<file path="src/rtl/id_ex_stage.sv">
// id_ex_stage
//   ID/EX pipeline register with load-use hazard detection for a 5-stage MIPS
//   pipeline. Decoded operands and control captured from ID are presented to EX
//   one cycle later. When the instruction in EX is a load whose destination is
//   read by the instruction in ID, the front end is stalled (stall_Id) and a
//   single bubble is injected. A saturating counter tracks those bubbles.
//
// Ports
//   clk, rst_n           clock, synchronous active-low reset
//   hold                 downstream stall: freeze all ID/EX state and the counter
//   flush                branch/jump redirect: load a bubble
//   *_Id                 decoded instruction from ID (operands, regs, control)
//   *_Ex                 registered copy of the above presented to EX
//   stall_Id             combinational: hold PC and IF/ID this cycle
//   bubble_cnt           number of load-use bubbles inserted since reset
module id_ex_stage #(
  parameter int DATA_W = 32,
  parameter int REG_AW = 5,
  parameter int CNT_W  = 16
) (
  input  logic              clk,
  input  logic              rst_n,
  input  logic              hold,
  input  logic              flush,
  input  logic              valid_Id,
  input  logic [REG_AW-1:0] Rs_Id,
  input  logic [REG_AW-1:0] Rt_Id,
  input  logic              uses_rt_Id,
  input  logic [REG_AW-1:0] Rd_Id,
  input  logic [DATA_W-1:0] busA_Id,
  input  logic [DATA_W-1:0] busB_Id,
  input  logic [DATA_W-1:0] Imm_Id,
  input  logic              RegWr_Id,
  input  logic              MemWr_Id,
  input  logic              MemRd_Id,
  input  logic              MemtoReg_Id,
  input  logic [2:0]        ALUSrcB_Id,
  input  logic [3:0]        ALUctr_Id,
  output logic              valid_Ex,
  output logic [REG_AW-1:0] Rs_Ex,
  output logic [REG_AW-1:0] Rt_Ex,
  output logic [REG_AW-1:0] Rd_Ex,
  output logic [DATA_W-1:0] busA_Ex,
  output logic [DATA_W-1:0] busB_Ex,
  output logic [DATA_W-1:0] Imm_Ex,
  output logic              RegWr_Ex,
  output logic              MemWr_Ex,
  output logic              MemRd_Ex,
  output logic              MemtoReg_Ex,
  output logic [2:0]        ALUSrcB_Ex,
  output logic [3:0]        ALUctr_Ex,
  output logic              stall_Id,
  output logic [CNT_W-1:0]  bubble_cnt
);

  // One packed word per pipeline slot; an all-zero word is a bubble.
  typedef struct packed {
    logic              valid;
    logic [REG_AW-1:0] rs;
    logic [REG_AW-1:0] rt;
    logic [REG_AW-1:0] rd;
    logic [DATA_W-1:0] bus_a;
    logic [DATA_W-1:0] bus_b;
    logic [DATA_W-1:0] imm;
    logic              reg_wr;
    logic              mem_wr;
    logic              mem_rd;
    logic              mem_to_reg;
    logic [2:0]        alu_src_b;
    logic [3:0]        alu_ctr;
  } slot_t;

  localparam logic [CNT_W-1:0] CNT_MAX = '1;
  localparam logic [CNT_W-1:0] CNT_ONE = {{(CNT_W-1){1'b0}}, 1'b1};

  slot_t            ex_q, ex_d, id_slot;
  logic [CNT_W-1:0] cnt_q, cnt_d;
  logic             hazard;

  always_comb begin
    id_slot = '{
      valid:      valid_Id,
      rs:         Rs_Id,
      rt:         Rt_Id,
      rd:         Rd_Id,
      bus_a:      busA_Id,
      bus_b:      busB_Id,
      imm:        Imm_Id,
      reg_wr:     RegWr_Id,
      mem_wr:     MemWr_Id,
      mem_rd:     MemRd_Id,
      mem_to_reg: MemtoReg_Id,
      alu_src_b:  ALUSrcB_Id,
      alu_ctr:    ALUctr_Id
    };
  end

  // Load in EX writing a non-zero register that the ID instruction reads.
  // Decoded only from registered EX state so there is no path from the
  // downstream hold/flush into the compare.
  always_comb begin
    hazard = ex_q.valid && ex_q.mem_rd && ex_q.reg_wr && (ex_q.rd != '0) &&
             valid_Id &&
             ((ex_q.rd == Rs_Id) || (uses_rt_Id && (ex_q.rd == Rt_Id)));
  end

  // A flush discards the ID instruction anyway, so no stall is needed.
  // hold is deliberately not folded in here; the front end ORs it separately.
  assign stall_Id = hazard && !flush;

  always_comb begin
    ex_d  = ex_q;
    cnt_d = cnt_q;
    if (!hold) begin
      if (flush) begin
        ex_d = '0;
      end else if (hazard) begin
        ex_d = '0;
        if (cnt_q != CNT_MAX) begin
          cnt_d = cnt_q + CNT_ONE;
        end
      end else begin
        ex_d = id_slot;
      end
    end
  end

  always_ff @(posedge clk) begin
    if (!rst_n) begin
      ex_q  <= '0;
      cnt_q <= '0;
    end else begin
      ex_q  <= ex_d;
      cnt_q <= cnt_d;
    end
  end

  assign valid_Ex    = ex_q.valid;
  assign Rs_Ex       = ex_q.rs;
  assign Rt_Ex       = ex_q.rt;
  assign Rd_Ex       = ex_q.rd;
  assign busA_Ex     = ex_q.bus_a;
  assign busB_Ex     = ex_q.bus_b;
  assign Imm_Ex      = ex_q.imm;
  assign RegWr_Ex    = ex_q.reg_wr;
  assign MemWr_Ex    = ex_q.mem_wr;
  assign MemRd_Ex    = ex_q.mem_rd;
  assign MemtoReg_Ex = ex_q.mem_to_reg;
  assign ALUSrcB_Ex  = ex_q.alu_src_b;
  assign ALUctr_Ex   = ex_q.alu_ctr;
  assign bubble_cnt  = cnt_q;

endmodule

</file>
<file path="config.mk">
export PLATFORM = ihp-sg13g2
export DESIGN_NAME = id_ex_stage
export DESIGN_NICKNAME = d
export VERILOG_FILES = /design/src/rtl/id_ex_stage.sv
export SDC_FILE = /design/constraint.sdc
export NUM_CORES = 1
export LEC_CHECK = 0
export ABC_CLOCK_PERIOD_IN_PS = 2300
export BUFFER_PORTS_ARGS = -buffer_cell sg13g2_buf_4
export CORE_MARGIN = 20
export CORE_UTILIZATION = 54
export CTS_CLUSTER_DIAMETER = 80
export DETAILED_ROUTE_END_ITERATION = 6
export PLACE_DENSITY = 0.92
export SETUP_SLACK_MARGIN = 0.05
export SLEW_MARGIN = 20
export SYNTH_ARGS = -nofsm -noshare
export SYNTH_HDL_FRONTEND = slang
export SYNTH_SLANG_ARGS = --single-unit
</file>
<file path="constraint.sdc">
create_clock -name clk -period 2.3 [get_ports clk]
set_input_delay 0.46 -clock clk [delete_from_list [all_inputs] [get_ports clk]]
set_output_delay 0.46 -clock clk [all_outputs]
set_load 0.03 [all_outputs]
</file>
==> flow_summary.yaml, run 1 <==
routing:
  detailroute.via_count: 6115
  drt_drc_violations_left: 0
  initialDrtViolationCount: 361
  drt-metal2-wl_um: 18100
  detail_route.wl_per_cell_um: 30.1
  top_signal_layer_used: "Metal5"
  vias_per_cell: 5.34
  dr_wl_metal4_um: 1730
  dr.pass1.iters: 4
  route.antenna.remaining_nets: 0
  drt_wl_total_um: 34500
  wl_metal3_um: 14500
timing:
  rsz_0062_raised_after_global_routing: "false"
  fin_crit_sh: 0.814
  max_slew_margin: 0.895
  tns_ps: 0
  timing.clock.skew_ps: 15.0
  fanout_violations: 1
  final.hold.worst_slack_ps: 268
  final_hold_viol_count: 0
  fmax_mhz: 534
  final.min_clock_period_ps: 1870
  max_slew.worst_pin.slew_ps: 264
  finalMaxSlewViolations: 0
  setup_viol_count_final: 0
floorplan:
  start_util: 0.559
  placementRows: 37
  die_height_um: 184
  dieWidth_um: 184
  taps: 0
  die_area_um2: 34000
  design.core.area_um2: 20100
  io-pin-count: 268
layout:
  fillerInstances: 586
  num_antenna_cells: 0
  layout_commonest_cell: "sg13g2_buf_4"
  fraction_of_layout_cells_with_a_size_suffix_above_1: 0.287
  design.final.nets: 1265
  area_growth_pct: 56.9
  instances_no_fill: 1146
  most_frequent_cells_in_the_layout: "267 x sg13g2_buf_4, 141 x sg13g2_inv_1, 139 x sg13g2_dfrbpq_1, 139 x sg13g2_tiehi, 129 x sg13g2_nand2_1"
  layout.cell_area.non_filler_um2: 17600
worst_hold_path:
  min_path_type: "in -> reg"
power:
  p_int_uw: 5670
  p_sw_uw: 1250
  clkPwrFrac: 0.438
  peakVddDrop_uv: 9240
  power.share.sequential: 0.493
  cellLeakagePower_uw: 0.346
  swShare: 0.181
  power.density_nw_per_um2: 392
  comb_power_share: 0.069
synth:
  synthesis.yosys.warnings: 1
  postSynthCellCount: 662
  mappedNetlistArea_um2: 11200
  synth_area_per_cell_um2: 17.0
  ys_seq_elements: 139
  synth_sequential_area_ratio: 0.605
  synth-main-ff-cell: "sg13g2_dfrbpq_1"
  ys_types: 29
cts:
  htreeDepth: 5
  cts_repair_resize_count: 0
  cts_made_buffers: 49
  max-clock-path-buffers: 3
  post_cts_hold_buffer_count: 0
  worstSkewPairLatency_ps: 370
  cts_tree: "built"
  cts.repair_timing.setup_buffer_count: 0
  clock-sinks: 139
  clk_transition_reported_paths_ps: 30
  clk_root_buffer_cell: "sg13g2_buf_8"
critical_path:
  critical_path.startpoint_type: "register"
  cp-end-kind: "primary output"
  reg2reg_depth: 9
  worst-r2r-setup-slack_ps: 550
  critPathKind: "reg -> out"
  setup.worst_path.end: "stall_Id"
  critical_path_most_common_cell: "sg13g2_nor3_1"
  cp_max_fo: 6
  cp-startpoint: "Rd_Ex[3]"
  path_cells: "xor2_1, nor3_1, a22oi_1, nor3_1, buf_4"
  cpPeakStageDelay_ps: 270
  rr_startpoint: "Rd_Ex[3]"
  crit_path_top_delay_cell: "sg13g2_dfrbpq_1"
  end_of_the_worst_register_to_register_path: "busB_Ex[22]"
  worstPathRequired_ps: 1840
  worstPathArrival_ps: 1410
global_routing:
  grt_pass1_vias: 6148
  grt_first_pass_wirelength_um: 50100
  grtUsageTotal: 0.135
  antenna_found_initial: 0
  maximum_number_of_pins_on_one_net_before_global_route_repair: 17
  grt.overflow.total: 0
placement:
  dpl-instance-area_um2: 16100
  place_inst: 1086
  port_buffers: 267
  place_hpwl_um: 24400
  routabilityCongestion: 0.611
run_status:
  failing_checks: "max-fanout violations"
  outcome: "finished, violations left"
job:
  max_cap_viol_count: 0
## logic make-up after synthesis
group                     synth area share
AOI/OAI and AO/OA                    0.106
xor gates and xnor gates            0.0129
buffers and inverters                0.103
DFF                                  0.605
muxes                               0.0210
other                             0.000645
and+or+nand+nor                      0.151
## power by group through the flow
stage / logic (µW) / registers (µW) / clock network, µW
detailed placement: 453 / 3430 / 0
global route: 508 / 3410 / 3140
finish: 477 / 3410 / 3030
floorplan: 129 / 3500 / 0
CTS: 467 / 3410 / 3020
global placement: 441 / 3430 / 0
## registers in the layout, indices dropped and copies added, names as in the netlist, 3 cells and up
signal / count
Imm_Ex: 32
busA_Ex: 32
busB_Ex: 32
bubble_cnt: 16
Rd_Ex: 5
Rs_Ex: 5
Rt_Ex: 5
ALUctr_Ex: 4
ALUSrcB_Ex: 3
## area by class of cell
cell class | count | area (µm²) | share of cell area
clock buffer | 49 | 1500 | 0.0852
clock inverter | 11 | 59.9 | 0.00339
inverter | 130 | 708 | 0.0401
multi-input combinational | 357 | 3270 | 0.185
sequential | 139 | 6810 | 0.386
tie | 139 | 1010 | 0.0572
timing repair buffer | 321 | 4290 | 0.243
## critical path, delay by kind of cell (launching register included)
family                    cells  cell delay [ps]
xor gates and xnor gates      1              120
AOI/OAI and AO/OA             1              200
and+or+nand+nor               2              300
DFF                           1              270
buffers and inverters         1              150
## stage by stage
stage / total power (µW) / util / setup WS [ps]
after floorplan: 3630 / - / 493
after global placement: 3870 / 0.798 / 450
after detailed placement: 3890 / 0.799 / 374
after CTS: 6900 / 0.876 / 421
after global routing: 7060 / 0.876 / 337
final: 6920 / 0.876 / 428
## cell usage after synthesis (2+ instances only)
cell | n | area share
sg13g2_nor2_1 | 16 | 0.010
sg13g2_mux2_1 | 13 | 0.021
sg13g2_nor4_2 | 3 | 0.0058
sg13g2_nand3_1 | 5 | 0.0040
sg13g2_buf_2 | 8 | 0.0065
sg13g2_a22oi_1 | 2 | 0.0019
sg13g2_and2_1 | 19 | 0.015
sg13g2_nor3_1 | 5 | 0.0040
sg13g2_buf_1 | 15 | 0.0097
sg13g2_buf_8 | 11 | 0.023
sg13g2_nand2_1 | 129 | 0.083
sg13g2_xor2_1 | 9 | 0.012
sg13g2_or2_1 | 2 | 0.0016
sg13g2_inv_1 | 130 | 0.063
sg13g2_nor4_1 | 8 | 0.0077
sg13g2_nor3_2 | 3 | 0.0044
sg13g2_nand4_1 | 10 | 0.0097
sg13g2_dfrbpq_1 | 139 | 0.61
sg13g2_o21ai_1 | 125 | 0.10
## routing by layer
metal / track usage / vias to the layer above
Metal5: 0.000936 / -
Metal4: 0.00655 / 4
Metal3: 0.196 / 245
Metal2: 0.357 / 2854
Metal1: - / 3012
## worst min path at each step
stage / start / endpoint / slack, ps / cells past startpoint
final: Rd_Id[0] / Rd_Ex[0] / 270 / 3
after CTS: busB_Id[9] / busB_Ex[9] / 250 / 3
after floorplan: busA_Ex[16] / busA_Ex[16] / 350 / 2
after global routing: busA_Id[8] / busA_Ex[8] / 250 / 3
after global placement: busA_Ex[4] / busA_Ex[4] / 270 / 2
after detailed placement: busB_Ex[16] / busB_Ex[16] / 280 / 2
No activity file was read; power rests on OpenSTA's default activity.
==> run 2: changes to the inputs <==
Settings changed: ABC_CLOCK_PERIOD_IN_PS 2300 to 1640, CORE_UTILIZATION 54 to 45, PLACE_DENSITY 0.92 to 0.82.
Clock period 2.3 ns to 1.64 ns, I/O delays scaled along.
==> run 2 against run 1 <==
The run still ends with max-fanout violations unresolved. Largest power group unchanged. Global-route usage down 3.4 points. Clock-buffer cell count unchanged. Non-clock buffer count rose by 21. Highest routed layer is now Metal4. Core utilization down 13 points. Worst hold slack got worse by 130 ps. Sequential power is 40% higher. Clock skew shrank 8.3 ps. Via count decreased by 7.3%. Worst setup slack worse by 390 ps. Critical path type unchanged. Total power increased by 39%.
==> flow_summary.yaml, run 2 (synthesized netlist as in run 1, its figures left out) <==
timing:
  setup_viol_count_final: 0
  fanout_violations: 1
  max_slew.worst_pin.slew_ps: 258
  max_slew_margin: 0.897
  rsz_0062_raised_after_global_routing: "true"
  fmax_mhz: 624
  final.hold.worst_slack_ps: 135
  final.min_clock_period_ps: 1600
  finalMaxSlewViolations: 0
  timing.clock.skew_ps: 6.69
  fin_crit_sh: 0.977
  final_hold_viol_count: 0
placement:
  port_buffers: 267
  routabilityCongestion: 0.608
  place_hpwl_um: 23400
  dpl-instance-area_um2: 16200
floorplan:
  design.core.area_um2: 24500
  start_util: 0.460
  placementRows: 41
  dieWidth_um: 198
  taps: 0
  io-pin-count: 268
  die_area_um2: 39200
  die_height_um: 198
routing:
  detail_route.wl_per_cell_um: 25.6
  drt_drc_violations_left: 0
  initialDrtViolationCount: 291
  detailroute.via_count: 5667
  drt_wl_total_um: 29900
  route.antenna.remaining_nets: 0
  dr.pass1.iters: 4
  vias_per_cell: 4.86
layout:
  fraction_of_layout_cells_with_a_size_suffix_above_1: 0.311
  layout.area.seq_um2: 6820
  multi_input_comb_area_um2: 3310
  most_frequent_cells_in_the_layout: "267 x sg13g2_buf_4, 141 x sg13g2_inv_1, 139 x sg13g2_tiehi, 134 x sg13g2_dfrbpq_1, 129 x sg13g2_nand2_1"
  layout_commonest_cell: "sg13g2_buf_4"
  num_antenna_cells: 0
  fillerInstances: 1014
  area_growth_pct: 62.0
  design.final.nets: 1286
  layout.cell_area.non_filler_um2: 18200
critical_path:
  path_cells: "xor2_1, nor4_2, a22oi_1, buf_2, nor3_2, buf_8"
  worstPathRequired_ps: 1310
  crit_path_top_delay_cell: "sg13g2_dfrbpq_2"
  cp_top_family: "simple AND/OR/NAND/NOR gates"
  critical_path.startpoint_type: "register"
  critPathKind: "reg -> out"
  cp-end-kind: "primary output"
  cpPeakStageDelay_ps: 210
  buf_inv_on_cp: 2
  worstPathArrival_ps: 1270
  cp_max_fo: 4
power:
  power.share.sequential: 0.497
  peakVddDrop_uv: 5470
  p_int_uw: 7980
  clkPwrFrac: 0.431
  comb_power_share: 0.072
  p_sw_uw: 1630
  cellLeakagePower_uw: 0.570
  swShare: 0.169
  power.density_nw_per_um2: 527
global_routing:
  metal3_usage: 0.165
  antenna_found_initial: 0
  grt.overflow.total: 0
  grt_first_pass_wirelength_um: 44000
  grt_pass1_vias: 5973
  maximum_number_of_pins_on_one_net_before_global_route_repair: 17
  grt.busiest_layer: "Metal2"
  grt_util_metal2: 0.248
  grtUsageTotal: 0.101
  groute.layer.metal4.usage: 0.000570
run_status:
  outcome: "finished, violations left"
  failing_checks: "max-fanout violations"
cts:
  cts_made_buffers: 49
  max-clock-path-buffers: 3
  htreeDepth: 5
  clk_root_buffer_cell: "sg13g2_buf_8"
  clock-sinks: 139
  cts_tree: "built"
  clk_transition_reported_paths_ps: 20
  worstSkewPairLatency_ps: 360
worst_hold_path:
  min_path_type: "in -> reg"
job:
  max_cap_viol_count: 0
[run 2: cell count changes in the layout (fill, tap and decap cells not counted), sizes merged]
cell / change
buf: +21
[run 2: power by group through the flow]
stage | Combinational [µW] | Sequential, µW | Clock, µW
final | 694 | 4780 | 4140
after floorplan | 181 | 4900 | 0
after detailed placement | 643 | 4810 | 0
after global routing | 746 | 4780 | 4340
after CTS | 655 | 4780 | 4170
after global placement | 633 | 4810 | 0
[run 2: area by class of cell]
cell class                 instances  area share
sequential                       139       0.374
clock buffer                      49      0.0826
timing repair buffer             342       0.264
tie                              139      0.0554
clock inverter                    11     0.00329
multi-input combinational        357       0.181
inverter                         130      0.0388
[run 2: per-layer routing]
metal / wire (µm) / vias to the layer above / share of wire
Metal5: 0 / - / 0
Metal1: - / 3054 / -
Metal3: 13800 / 80 / 0.46
Metal4: 569 / 0 / 0.019
Metal2: 15500 / 2533 / 0.52
[run 2: worst paths after layout]
path,start,to,slack (ps),depth (start not counted)
worst max-delay path,Rd_Ex[3],stall_Id,40,6
worst min-delay path,busB_Id[1],busB_Ex[1],130,3
worst max register to register,Rd_Ex[3],bubble_cnt[3],100,9
worst min register to register,busA_Ex[2],busA_Ex[2],280,2
[run 2: worst reg2reg max path: stages, from the launching register on]
cell             delay [ps]
sg13g2_dfrbpq_2         210
sg13g2_xor2_1           120
sg13g2_nor4_2           140
sg13g2_a22oi_1          100
sg13g2_buf_2            100
sg13g2_buf_1             60
sg13g2_buf_1            120
sg13g2_buf_2            140
sg13g2_nor4_1           220
sg13g2_mux2_1           210
[run 2: repair_timing]
item                                    in CTS  in global routing
pin swaps                                    5                  9
endpoints found under the setup margin       1                 87
gates resized for setup                      8                 46
setup buffers                               10                  1
hold buffers                                 0                  0
[run 2: per-stage QoR]
| stage | setup TNS [ps] | std cells | setup slack (ps) | power, µW | util |
|---|---|---|---|---|---|
| final | 0 | 1167 | 37.5 | 9610 | 0.744 |
| after CTS | 0 | 1166 | 48.4 | 9600 | 0.730 |
| after floorplan | 0 | 800 | 97.2 | 5080 | - |
| after global placement | 0 | 1096 | 127 | 5440 | 0.662 |
| after detailed placement | 0 | 1096 | 84.6 | 5450 | 0.662 |
| after global routing | -31.1 | 1167 | -31.1 | 9870 | 0.744 |
==> run 3: changes to the inputs <==
Settings changed: BUFFER_PORTS_ARGS -buffer_cell sg13g2_buf_4 to not set, CORE_MARGIN 20 to not set, CORE_UTILIZATION 45 to 55, DONT_BUFFER_PORTS set to 1, PLACE_DENSITY 0.82 to 0.81.
==> run 3 against run 2 <==
The flow still finishes with violations (max-fanout violations). Combinational power shrank 63%. Via count shrank 12%. Core utilization shrank 3.2 points. Sequential power grew 2%. Total power shrank 3.4%. Clock skew grew 13 ps. First-iteration DRC count shrank 2.4%. Critical path type unchanged. Largest power group unchanged.
==> flow_summary.yaml, run 3 (synthesized netlist as in run 1, its figures left out) <==
placement:
  place_inst: 848
  dpl-instance-area_um2: 12400
  routabilityCongestion: 0.598
  port_buffers: 0
  place_hpwl_um: 20700
  post-place-ws_ps: 80.7
critical_path:
  cpPeakStageDelay_ps: 200
  worst-r2r-setup-slack_ps: 110
  end_of_the_worst_register_to_register_path: "Imm_Ex[16]"
  crit_path_top_delay_cell: "sg13g2_dfrbpq_2"
  reg2reg_depth: 12
  path_cells: "buf_1, xor2_1, nor2_1, a22oi_1, buf_2, nor3_2, buf_8"
  cp_max_fo: 4
  worstPathRequired_ps: 1310
  critPathKind: "reg -> out"
  buf_inv_on_cp: 3
  cp-startpoint: "Rd_Ex[2]"
  setup.worst_path.end: "stall_Id"
  cp-end-kind: "primary output"
  cp_top_family: "buffers and inverters"
  critical_path.startpoint_type: "register"
  rr_startpoint: "Rd_Ex[2]"
  worstPathArrival_ps: 1250
  path_depth: 7
run_status:
  outcome: "finished, violations left"
  failing_checks: "max-fanout violations"
cts:
  htreeDepth: 5
  cts_made_buffers: 49
  worstSkewPairLatency_ps: 370
  cts_tree: "built"
  clk_root_buffer_cell: "sg13g2_buf_8"
  clock-sinks: 139
  max-clock-path-buffers: 3
  clk_transition_reported_paths_ps: 30
  post_cts_hold_buffer_count: 0
timing:
  finalMaxSlewViolations: 0
  fanout_violations: 1
  setup_viol_count_final: 0
  max_slew.worst_pin.slew_ps: 238
  final_hold_viol_count: 0
  rsz_0062_raised_after_global_routing: "true"
  fin_crit_sh: 0.965
  fmax_mhz: 632
  timing.clock.skew_ps: 19.4
  final.min_clock_period_ps: 1580
  max_slew_margin: 0.905
  worst_slack_ps: 57.8
floorplan:
  start_util: 0.564
  design.core.area_um2: 19900
  die_height_um: 178
  die_area_um2: 31700
  dieWidth_um: 178
  io-pin-count: 268
  taps: 0
  placementRows: 37
worst_hold_path:
  min_path_type: "in -> reg"
  worst_hold_path_stage_count: 1
routing:
  vias_per_cell: 5.45
  initialDrtViolationCount: 284
  drt_drc_violations_left: 0
  drt_wl_total_um: 26300
  dr.pass1.iters: 5
  route.antenna.remaining_nets: 0
  detailroute.via_count: 5011
  detail_route.wl_per_cell_um: 28.6
power:
  cellLeakagePower_uw: 0.451
  totalPowerFinal_uw: 9290
  peakVddDrop_uv: 8990
  power.density_nw_per_um2: 654
layout:
  area_growth_pct: 26.2
  num_antenna_cells: 0
  most_frequent_cells_in_the_layout: "141 x sg13g2_inv_1, 139 x sg13g2_tiehi, 135 x sg13g2_dfrbpq_1, 129 x sg13g2_nand2_1, 125 x sg13g2_o21ai_1"
  layout.cell_area.non_filler_um2: 14200
  layout.area.seq_um2: 6820
  fillerInstances: 895
  instances_no_fill: 919
  post-route-util: 0.712
  multi_input_comb_area_um2: 3290
  layout_commonest_cell: "sg13g2_inv_1"
  design.final.nets: 1038
  fraction_of_layout_cells_with_a_size_suffix_above_1: 0.0936
global_routing:
  grt.overflow.total: 0
  grt_util_metal2: 0.281
  grt_first_pass_wirelength_um: 38400
  grt_pass1_vias: 5042
  grtUsageTotal: 0.109
  grt.busiest_layer: "Metal2"
  metal3_usage: 0.167
  antenna_found_initial: 0
  maximum_number_of_pins_on_one_net_before_global_route_repair: 18
  groute.layer.metal4.usage: 0.00143
job:
  max_cap_viol_count: 0
run 3: cell types whose count changed in the layout (fill, tap and decap cells not counted), sizes merged:
cell	delta
buf	-248
run 3: worst min-delay path by stage:
stage | end | from | slack [ps]
after floorplan | busA_Ex[16] | busA_Ex[16] | 350
after global placement | Rd_Ex[3] | Rd_Ex[3] | 350
after detailed placement | Rd_Ex[1] | Rd_Ex[1] | 350
after CTS | bubble_cnt[15] | rst_n | 40
after global routing | busA_Ex[5] | busA_Id[5] | 20
final | bubble_cnt[15] | rst_n | 50
run 3: cell type report:
| cell class | count | share of cell area |
|---|---|---|
| repair buffers | 94 | 0.0575 |
| clock buffers | 49 | 0.106 |
| inverters | 130 | 0.0498 |
| clock inverters | 11 | 0.00422 |
| tie cells | 139 | 0.0710 |
| multi-input cells | 357 | 0.232 |
| flip-flops and latches | 139 | 0.480 |
run 3: metal layers:
layer	share of wire	wire length (µm)
Metal4	0.029	755
Metal2	0.54	14100
Metal3	0.43	11400
Metal5	0.00095	25
run 3: timing repair:
item                                    in CTS  in global routing
resized for setup                            6                 24
endpoints found under the setup margin       1                 86
setup buffers                                4                  7
pin swaps                                    2                  5
run 3: power breakdown:
group | total (µW) | switching, µW | internal (µW)
Sequential | 4890 | 158 | 4740
Clock | 4140 | 1230 | 2910
Combinational | 257 | 178 | 79.2
Total | 9290 | 1570 | 7720
run 3: stage by stage:
stage,hold WS [ps],TNS (ps)
after floorplan,352,0
after global placement,347,0
after detailed placement,348,0
after CTS,42.8,0
after global routing,21.9,-33.7
final,53.2,0
